===== src/rtl/wishbone_manager_if.sv =====
`default_nettype none
// ============================================================================
// Module      : wishbone_manager_if
// Description : Wishbone B4 classic bus bundle between the wishbone_manager
//               (master) and the shared SoC bus/slave side.
// Revision    : 1.0 - initial release
// ============================================================================
interface wishbone_manager_if;
  logic        CYC_O;
  logic        STB_O;
  logic        WE_O;
  logic [31:0] ADR_O;
  logic [31:0] DAT_O;
  logic [3:0]  SEL_O;
  logic [31:0] DAT_I;
  logic        ACK_I;
  logic        ERR_I;

  modport master (
    output CYC_O, STB_O, WE_O, ADR_O, DAT_O, SEL_O,
    input  DAT_I, ACK_I, ERR_I
  );

  modport slave (
    input  CYC_O, STB_O, WE_O, ADR_O, DAT_O, SEL_O,
    output DAT_I, ACK_I, ERR_I
  );
endinterface
`default_nettype wire


===== src/rtl/wishbone_manager.sv =====
`default_nettype none
// ============================================================================
// Module      : wishbone_manager
// Description : Turns the CPU request unit's level-held read/write request
//               into one Wishbone B4 classic cycle, returns read data and
//               aborts cycles that never see ACK/ERR via a watchdog counter.
// Revision    : 1.0 - initial release
// ============================================================================
module wishbone_manager #(
  parameter int CPU_ADDR_W = 5,
  parameter int TIMEOUT    = 16
) (
  input  wire logic                  clk,
  input  wire logic                  rst,
  input  wire logic                  read_i,
  input  wire logic                  write_i,
  input  wire logic [CPU_ADDR_W-1:0] adr_i,
  input  wire logic [31:0]           cpu_dat_i,
  input  wire logic [3:0]            sel_i,
  output logic [31:0]                cpu_dat_o,
  output logic                       busy_o,
  output logic                       err_o,
  wishbone_manager_if.master         wb
);

  // Watchdog fires when the counter sits at TIMEOUT-1 without a response,
  // giving exactly TIMEOUT cycles of CYC_O before the abort.
  localparam logic [7:0] CNT_LAST = 8'(TIMEOUT - 1);

  typedef enum logic [0:0] {
    ST_IDLE = 1'b0,
    ST_BUS  = 1'b1
  } state_t;

  state_t      state_q, state_d;
  logic        cyc_q,   cyc_d;
  logic        stb_q,   stb_d;
  logic        we_q,    we_d;
  logic [31:0] adr_q,   adr_d;
  logic [31:0] dat_q,   dat_d;
  logic [3:0]  sel_q,   sel_d;
  logic [31:0] rdat_q,  rdat_d;
  logic        busy_q,  busy_d;
  logic        err_q,   err_d;
  logic [7:0]  cnt_q,   cnt_d;

  logic [31:0] adr_ext;
  logic        abort;

  // Zero-extend the CPU address onto the 32-bit bus address.
  always_comb begin
    adr_ext                 = '0;
    adr_ext[CPU_ADDR_W-1:0] = adr_i;
  end

  // Next-state and registered-output computation; hold everything by default.
  always_comb begin
    state_d = state_q;
    cyc_d   = cyc_q;
    stb_d   = stb_q;
    we_d    = we_q;
    adr_d   = adr_q;
    dat_d   = dat_q;
    sel_d   = sel_q;
    rdat_d  = rdat_q;
    busy_d  = busy_q;
    err_d   = 1'b0;
    cnt_d   = cnt_q;
    abort   = 1'b0;

    case (state_q)
      ST_IDLE: begin
        // Write wins over read when both are requested.
        if (write_i || read_i) begin
          adr_d   = adr_ext;
          sel_d   = sel_i;
          we_d    = write_i;
          if (write_i) begin
            dat_d = cpu_dat_i;
          end
          cyc_d   = 1'b1;
          stb_d   = 1'b1;
          busy_d  = 1'b1;
          cnt_d   = '0;
          state_d = ST_BUS;
        end
      end

      ST_BUS: begin
        cnt_d = cnt_q + 8'd1;
        // ERR_I outranks ACK_I; a silent slave is treated like ERR_I.
        abort = wb.ERR_I || (!wb.ACK_I && (cnt_q == CNT_LAST));
        if (abort || wb.ACK_I) begin
          if (!abort && !we_q) begin
            rdat_d = wb.DAT_I;
          end
          err_d   = abort;
          cyc_d   = 1'b0;
          stb_d   = 1'b0;
          we_d    = 1'b0;
          busy_d  = 1'b0;
          state_d = ST_IDLE;
        end
      end

      default: begin
        state_d = ST_IDLE;
      end
    endcase
  end

  // State and output registers; reset drops the bus cycle immediately.
  always_ff @(posedge clk or negedge rst) begin
    if (!rst) begin
      state_q <= ST_IDLE;
      cyc_q   <= 1'b0;
      stb_q   <= 1'b0;
      we_q    <= 1'b0;
      adr_q   <= '0;
      dat_q   <= '0;
      sel_q   <= '0;
      rdat_q  <= '0;
      busy_q  <= 1'b0;
      err_q   <= 1'b0;
      cnt_q   <= '0;
    end else begin
      state_q <= state_d;
      cyc_q   <= cyc_d;
      stb_q   <= stb_d;
      we_q    <= we_d;
      adr_q   <= adr_d;
      dat_q   <= dat_d;
      sel_q   <= sel_d;
      rdat_q  <= rdat_d;
      busy_q  <= busy_d;
      err_q   <= err_d;
      cnt_q   <= cnt_d;
    end
  end

  assign wb.CYC_O  = cyc_q;
  assign wb.STB_O  = stb_q;
  assign wb.WE_O   = we_q;
  assign wb.ADR_O  = adr_q;
  assign wb.DAT_O  = dat_q;
  assign wb.SEL_O  = sel_q;
  assign cpu_dat_o = rdat_q;
  assign busy_o    = busy_q;
  assign err_o     = err_q;

endmodule
`default_nettype wire


===== src/flat_wrapper.sv =====
// flat-port wrapper written by rule: the top's interface ports become plain ports
module wishbone_manager_flat 
#(
  parameter int CPU_ADDR_W = 5,
  parameter int TIMEOUT    = 16
)
  (clk, rst, read_i, write_i, adr_i, cpu_dat_i, sel_i, cpu_dat_o, busy_o, err_o, wb_CYC_O, wb_STB_O, wb_WE_O, wb_ADR_O, wb_DAT_O, wb_SEL_O, wb_DAT_I, wb_ACK_I, wb_ERR_I);
  wishbone_manager_if wb_i ();
  input  wire logic clk;
  input  wire logic rst;
  input  wire logic read_i;
  input  wire logic write_i;
  input  wire logic [CPU_ADDR_W-1:0] adr_i;
  input  wire logic [31:0] cpu_dat_i;
  input  wire logic [3:0] sel_i;
  output logic [31:0] cpu_dat_o;
  output logic busy_o;
  output logic err_o;
  output wire logic [$bits(wb_i.CYC_O)-1:0] wb_CYC_O;
  output wire logic [$bits(wb_i.STB_O)-1:0] wb_STB_O;
  output wire logic [$bits(wb_i.WE_O)-1:0] wb_WE_O;
  output wire logic [$bits(wb_i.ADR_O)-1:0] wb_ADR_O;
  output wire logic [$bits(wb_i.DAT_O)-1:0] wb_DAT_O;
  output wire logic [$bits(wb_i.SEL_O)-1:0] wb_SEL_O;
  input wire logic [$bits(wb_i.DAT_I)-1:0] wb_DAT_I;
  input wire logic [$bits(wb_i.ACK_I)-1:0] wb_ACK_I;
  input wire logic [$bits(wb_i.ERR_I)-1:0] wb_ERR_I;
  assign wb_CYC_O = wb_i.CYC_O;
  assign wb_STB_O = wb_i.STB_O;
  assign wb_WE_O = wb_i.WE_O;
  assign wb_ADR_O = wb_i.ADR_O;
  assign wb_DAT_O = wb_i.DAT_O;
  assign wb_SEL_O = wb_i.SEL_O;
  assign wb_i.DAT_I = wb_DAT_I;
  assign wb_i.ACK_I = wb_ACK_I;
  assign wb_i.ERR_I = wb_ERR_I;
  wishbone_manager #(.CPU_ADDR_W(CPU_ADDR_W), .TIMEOUT(TIMEOUT)) u_core (.clk(clk), .rst(rst), .read_i(read_i), .write_i(write_i), .adr_i(adr_i), .cpu_dat_i(cpu_dat_i), .sel_i(sel_i), .cpu_dat_o(cpu_dat_o), .busy_o(busy_o), .err_o(err_o), .wb(wb_i));
endmodule

===== config.mk =====
export PLATFORM = asap7
export DESIGN_NAME = wishbone_manager_flat
export DESIGN_NICKNAME = d
export VERILOG_FILES = /design/src/rtl/wishbone_manager_if.sv /design/src/rtl/wishbone_manager.sv /design/src/flat_wrapper.sv
export SDC_FILE = /design/constraint.sdc
export NUM_CORES = 1
export LEC_CHECK = 0
export CAP_MARGIN = 20
export CELL_PAD_IN_SITES_DETAIL_PLACEMENT = 1
export CELL_PAD_IN_SITES_GLOBAL_PLACEMENT = 1
export CORE_UTILIZATION = 45
export CORNER = TC
export CTS_BUF_LIST = BUFx2_ASAP7_75t_R
export CTS_CLUSTER_DIAMETER = 8
export DETAILED_ROUTE_END_ITERATION = 6
export DONT_BUFFER_PORTS = 1
export PLACE_DENSITY = 0.83
export SKIP_LAST_GASP = 1
export SYNTH_ARGS = -nofsm -noshare
export SYNTH_HDL_FRONTEND = slang
export SYNTH_SLANG_ARGS = --single-unit

===== constraint.sdc =====
# times in ps, capacitances in fF
create_clock -name clk -period 200 [get_ports clk]
set_input_delay 20 -clock clk [delete_from_list [all_inputs] [get_ports clk]]
set_output_delay 20 -clock clk [all_outputs]
set_load 2 [all_outputs]

==> impl_metrics.json, run 1 <==
{
  "setup_viol": 63,
  "cts-root-buf": "BUFx2",
  "timing.rr.end": "u_core.cpu_dat_o[18]$_DFFE_PN0P_",
  "synth_comb_area_leader": "simple AND/OR/NAND/NOR gates",
  "m3WireLength_um": 1078,
  "row_count": 42,
  "synth_seq_cells": 85,
  "grt_max_degree": 86,
  "synth-async-reset-ratio": 1.000,
  "reg2regPathDepth": 4,
  "drtPass1Iterations": 4,
  "cts_tree": "done",
  "clk_pin_slew_worst_paths_ps": 40,
  "criticalPathCategory": "flip-flop to flip-flop",
  "ant_nets": 0,
  "avgRoutedWirePerCell_um": 2.456,
  "ys_warn_count": 1,
  "clk-insertion-delay-late_ps": 69,
  "die_y_um": 13.47,
  "wl_m2_um": 571,
  "synth-xor-area-share": 0.002711,
  "initialDrtViolationCount": 138,
  "yosys.area.top_type": "DFFASRHQNx1",
  "gp_congestion": 0.5588,
  "setup_ws_ps": -16.78,
  "wirelength_um": 2031,
  "status": "finished with violations",
  "dr.max_layer_used": "M5",
  "portBuffers": 0,
  "die_w_um": 13.47,
  "gr-total-overflow": 0,
  "hold_class": "primary input to async pin",
  "report.final.slew_viol_count": 0,
  "finClkSkew_ps": 8.584,
  "syn_avg_cell_area_um2": 0.1398,
  "yosysSeqAreaShare": 0.5447,
  "p_leak_uw": 0.05473,
  "fill_cells": 1069,
  "drv_cap": 0,
  "viasPerCell": 6.751,
  "pwr-share-seq": 0.445,
  "p_comb_frac": 0.419,
  "ir_worst_vdd_mv": 5.847,
  "fmax_mhz": 4613,
  "synth_adder_area_share": 0,
  "synthCells": 423,
  "area_delta_synth_final_pct": 40.37,
  "hold_violations": 0,
  "pin_count": 184,
  "wl_m4_um": 250,
  "period_share": 1.084,
  "fin_crit_ps": 216.8,
  "finalNetCount": 820,
  "synth_area_um2": 59.15,
  "vias": 5583,
  "worstReg2RegStart": "u_core.state_q$_DFF_PN0_",
  "cp_slowest_cell": "DFFASRHQNx1",
  "synth.distinct_cells": 30,
  "cp.arrival_ps": 278,
  "synthSimpleGateAreaFrac": 0.1659,
  "p_int_uw": 948.7,
  "synthFlopType": "DFFASRHQNx1",
  "powerDensity_nw_per_um2": 18870,
  "synthTopCellsByArea": "DFFASRHQNx1, AO21x1, AND5x1",
  "p_clk_frac": 0.136,
  "grt_setup_unrepaired": "yes",
  "cp_cell_sequence": "BUFx3, OR4x2, BUFx6f, AO21x1",
  "violations": "negative setup slack",
  "setup.worst_path.end_class": "flip-flop",
  "worstMarginPinSlew_ps": 183.1,
  "drive_gt1_frac": 0.3903,
  "cts.sinks": 85,
  "die_area_um2": 181.3,
  "design_area_um2": 83.03,
  "dp.final_hpwl_um": 1008,
  "core-area_um2": 129.2,
  "regToRegSetupSlack_ps": -17,
  "total_power_uw": 1567,
  "layout_common_cells": "BUFx2, DFFASRHQNx1, TIEHIx1",
  "cts_buffer_depth": 2,
  "initial_core_util": 0.4578,
  "p_switching_uw": 618.4,
  "cp.required_ps": 261,
  "crit_path_max_incr_delay_ps": 72,
  "synthDominantCellAreaShare": 0.5447,
  "whs_ps": 0.3209,
  "final_common_cell": "BUFx2",
  "num_antenna_cells": 0,
  "slew_headroom": 0.4278,
  "dpl_cell_area_um2": 64.24,
  "start_kind": "flip-flop",
  "grtUsageTotal": 0.1100,
  "worstPathMaxFanout": 20,
  "dp_slack_ps": -21.23,
  "numCtsBuffers": 9,
  "htree_levels": 3,
  "switching_share": 0.3946,
  "drc": 0,
  "grt_pass1_vias": 4865,
  "grt_pass1_wl_um": 2494,
  "synth_compound_area_frac": 0.1437
}
-- cell usage after synthesis, types with 2 or more instances --
library cell	number
NOR2x1	11
BUFx3	3
NAND2x1	3
OAI21x1	3
AO21x1	78
AOI22x1	2
OR4x1	6
OA21x2	2
INVx1	84
AND2x2	9
AND3x1	35
AND5x1	32
BUFx2	51
DFFASRHQNx1	85
BUFx6f	4
-- metrics by stage --
step / instances / utilization / setup TNS, ps
5_1_grt: 827 / 0.6426 / -870.0
4_1_cts: 722 / 0.5779 / -404.6
3_5_place_dp: 583 / 0.4972 / -412.0
3_3_place_gp: 583 / 0.4972 / -324.1
6_report: 827 / 0.6426 / -572.3
2_1_floorplan: 533 / - / -21.13
-- how the worst max path moves through the flow --
stage | end | from
final | u_core.cpu_dat_o[18]$_DFFE_PN0P_ | u_core.state_q$_DFF_PN0_
after floorplan | u_core.cpu_dat_o[14]$_DFFE_PN0P_ | u_core.wb.WE_O$_DFFE_PN0P_
after global routing | u_core.cnt_q[3]$_DFFE_PN0P_ | u_core.state_q$_DFF_PN0_
after detailed placement | u_core.cnt_q[3]$_DFFE_PN0P_ | u_core.state_q$_DFF_PN0_
after global placement | u_core.cnt_q[3]$_DFFE_PN0P_ | u_core.state_q$_DFF_PN0_
after CTS | u_core.cnt_q[3]$_DFFE_PN0P_ | u_core.state_q$_DFF_PN0_
-- cells by family after synthesis --
| family | count (synthesis) |
|---|---|
| buffers and inverters | 144 |
| flip-flops | 85 |
| other | 2 |
| AND/OR/NAND/NOR | 100 |
| AO/OA/AOI/OAI | 91 |
| XOR/XNOR | 1 |
-- worst max-delay path, delay by kind of cell, from the launching register on --
| kind | cells | cell delay (ps) |
|---|---|---|
| compound gates | 1 | 27 |
| buf+inv | 2 | 58 |
| flops | 1 | 72 |
| simple gates | 1 | 52 |
-- flip-flops by register name (all words and copies together) (netlist names) --
signal,flops
u_core.cnt_q,8
u_core.cpu_dat_o,32
u_core.err_o,1
u_core.state_q,1
u_core.wb.ADR_O,5
u_core.wb.CYC_O,1
u_core.wb.DAT_O,32
u_core.wb.SEL_O,4
u_core.wb.WE_O,1
-- metal layers --
metal | global-route usage | vias to the layer above
M6 | 0 | 0
M2 | 0.2005 | 3015
M7 | 0 | -
M1 | - | 1892
M5 | 0.05009 | 0
M3 | 0.2406 | 529
M4 | 0.04681 | 147
-- layout make-up --
class,instances,area [µm²],area share
Sequential cell,85,32.22,0.3881
Clock inverter,4,0.2333,0.002809
Tap cell,84,2.449,0.02950
Inverter,86,3.820,0.04601
Clock buffer,9,0.6561,0.007902
Timing Repair Buffer,255,20.22,0.2435
Tie cell,112,4.899,0.05900
Multi-Input combinational cell,192,18.53,0.2232
-- power by group through the flow --
stage                     sequential [µW]  combinational, µW  clock, µW
after CTS                             692                580        211
after floorplan                       704                449          0
final                                 698                657        212
after global routing                  704                682        229
after detailed placement              709                509          0
after global placement                705                500          0
-- repair_timing --
action / in CTS / in global routing
hold buffers: 122 / 101
pin swaps: 1 / 1
hold endpoints to repair: 169 / 55
gates cloned: 1 / 4
setup buffers: 3 / 0
setup endpoints to repair: 79 / 83
Power figures use the tool's default switching activity.
==> run 2, diff against run 1 <==
--- a/config.mk
+++ b/config.mk
@@ -5,16 +5,16 @@
 export SDC_FILE = /design/constraint.sdc
 export NUM_CORES = 1
 export LEC_CHECK = 0
+export BUFFER_PORTS_ARGS = -buffer_cell BUFx2_ASAP7_75t_R
 export CAP_MARGIN = 20
 export CELL_PAD_IN_SITES_DETAIL_PLACEMENT = 1
 export CELL_PAD_IN_SITES_GLOBAL_PLACEMENT = 1
-export CORE_UTILIZATION = 45
+export CORE_UTILIZATION = 35
 export CORNER = TC
 export CTS_BUF_LIST = BUFx2_ASAP7_75t_R
 export CTS_CLUSTER_DIAMETER = 8
 export DETAILED_ROUTE_END_ITERATION = 6
-export DONT_BUFFER_PORTS = 1
-export PLACE_DENSITY = 0.83
+export PLACE_DENSITY = 0.82
 export SKIP_LAST_GASP = 1
 export SYNTH_ARGS = -nofsm -noshare
 export SYNTH_HDL_FRONTEND = slang
==> run 2 against run 1 <==
Against the previous run:
- global-route usage down 0.64 points
- setup slack worse by 2.8 ps
- combinational power up 43%
- first-iteration DRC count up 1.4%
- highest routed layer unchanged
- total power up 19%
- the flow still finishes with violations (negative setup slack)
- maximum frequency down 1.3%
- cell count up 15%
- sequential power down 0.7%
- critical path type unchanged
- via count up 4.2%
==> impl_metrics.json, run 2 (synthesized netlist as in run 1, its figures left out) <==
{
  "design_area_um2": 93.52,
  "setup_ws_ps": -19.57,
  "core-area_um2": 164.5,
  "setup.worst_path.end_class": "flip-flop",
  "final_common_cell": "BUFx2",
  "finClkSkew_ps": 6.870,
  "cts_buffer_depth": 2,
  "p_comb_frac": 0.503,
  "pwr-share-seq": 0.371,
  "ant_nets": 0,
  "initialDrtViolationCount": 140,
  "whs_ps": 6.382,
  "drc": 0,
  "dp.final_hpwl_um": 1237,
  "drive_gt1_frac": 0.4721,
  "cts.sinks": 85,
  "grt_setup_unrepaired": "yes",
  "cp.required_ps": 260,
  "die_w_um": 15,
  "row_count": 47,
  "switching_share": 0.3606,
  "status": "finished with violations",
  "total_power_uw": 1867,
  "finalNetCount": 934,
  "fmax_mhz": 4554,
  "grt_max_degree": 33,
  "drv_cap": 0,
  "criticalPathCategory": "flip-flop to flip-flop",
  "area_delta_synth_final_pct": 58.10,
  "num_antenna_cells": 0,
  "p_leak_uw": 0.06740,
  "dpl_cell_area_um2": 76.71,
  "die_y_um": 15,
  "numCtsBuffers": 9,
  "clk-insertion-delay-late_ps": 67,
  "setup_viol": 82,
  "violations": "negative setup slack",
  "cts_tree": "done",
  "slew_headroom": 0.6109,
  "period_share": 1.098,
  "grtUsageTotal": 0.1036,
  "grt_pass1_vias": 5735,
  "vias": 5817,
  "clk_pin_slew_worst_paths_ps": 41,
  "fin_crit_ps": 219.6,
  "cts-root-buf": "BUFx2",
  "p_switching_uw": 673.4,
  "initial_core_util": 0.3597,
  "hold_class": "primary input to flip-flop",
  "p_int_uw": 1194,
  "layout_common_cells": "BUFx2, BUFx3, DFFASRHQNx1, TIEHIx1, INVx1",
  "gp_congestion": 0.5680,
  "regToRegSetupSlack_ps": -20,
  "htree_levels": 3,
  "wirelength_um": 2051,
  "avgRoutedWirePerCell_um": 2.150,
  "report.final.slew_viol_count": 0,
  "pin_count": 184,
  "worstMarginPinSlew_ps": 124.5,
  "gr-total-overflow": 0,
  "portBuffers": 156,
  "start_kind": "flip-flop",
  "drtPass1Iterations": 4,
  "worstPathMaxFanout": 11,
  "hold_violations": 0,
  "fill_cells": 1302,
  "ir_worst_vdd_mv": 5.025,
  "die_area_um2": 225.0,
  "p_clk_frac": 0.126,
  "viasPerCell": 6.097,
  "cp.arrival_ps": 280,
  "grt_pass1_wl_um": 2954,
  "powerDensity_nw_per_um2": 19970
}
## run 2: cell types whose count changed in the layout (fill, tap and decap cells not counted), moves of 2 or more
cell,before,now
BUFx6f,10,21
BUFx2,230,261
BUFx8,2,0
INVx2,6,3
BUFx3,19,98
## run 2: final cells by class
class	instances	area, µm²	share of cell area
Inverter	86	3.820	0.04085
Timing Repair Buffer	368	30.11	0.3220
Clock buffer	14	1.021	0.01091
Clock inverter	2	0.1312	0.001403
Sequential cell	85	32.22	0.3446
Multi-Input combinational cell	193	18.57	0.1986
Tie cell	112	4.899	0.05239
Tap cell	94	2.741	0.02931
## run 2: power by group through the flow
stage,registers (µW),logic (µW),clock network (µW)
final,693,939,235
after global routing,700,979,255
after CTS,691,796,238
after detailed placement,709,715,0
after global placement,705,700,0
after floorplan,704,449,0
## run 2: worst paths after layout
path,from,end,depth (start not counted)
hold reg to reg,u_core.wb.ADR_O[2]$_DFFE_PN0P_,u_core.wb.ADR_O[2]$_DFFE_PN0P_,2
setup reg to reg,u_core.state_q$_DFF_PN0_,u_core.cpu_dat_o[12]$_DFFE_PN0P_,4
hold / removal,wb_DAT_I[1],u_core.cpu_dat_o[1]$_DFFE_PN0P_,4
max in group asynchronous,rst,u_core.wb.SEL_O[1]$_DFFE_PN0P_,5
setup / recovery,u_core.state_q$_DFF_PN0_,u_core.cpu_dat_o[12]$_DFFE_PN0P_,4
min in group asynchronous,rst,u_core.err_o$_DFF_PN0_,5
## run 2: worst max-delay path, stage by stage, from the launching register on
cell	delay, ps
DFFASRHQNx1	68
BUFx3	27
OR4x2	59
BUFx6f	31
AO21x1	24
## run 2: metrics by stage
stage / utilization / setup TNS [ps] / setup slack, ps / instances
after floorplan: - / -21.13 / -9.070 / 533
after global placement: 0.4664 / -386.3 / -17.46 / 754
after detailed placement: 0.4664 / -627.6 / -22.19 / 754
after CTS: 0.5406 / -637.0 / -15.92 / 911
after global routing: 0.5686 / -1322 / -21.26 / 954
final: 0.5686 / -953.6 / -19.57 / 954
## run 2: per-layer routing
metal / track usage / vias up / wire (µm)
M1: - / 2125 / -
M2: 0.1976 / 3095 / 635
M6: 0 / 0 / 0
M3: 0.2325 / 489 / 1107
M5: 0.03728 / 0 / 99
M4: 0.03479 / 108 / 209
M7: 0 / - / 0
## run 2: what timing repair did
item | CTS | global route
gates resized for setup | 15 | 59
endpoints found under the hold margin | 102 | 15
setup buffers | 7 | 27
pin swaps | 3 | 7
hold buffers | 130 | 15
cloned | 4 | 1
endpoints found under the setup margin | 87 | 140
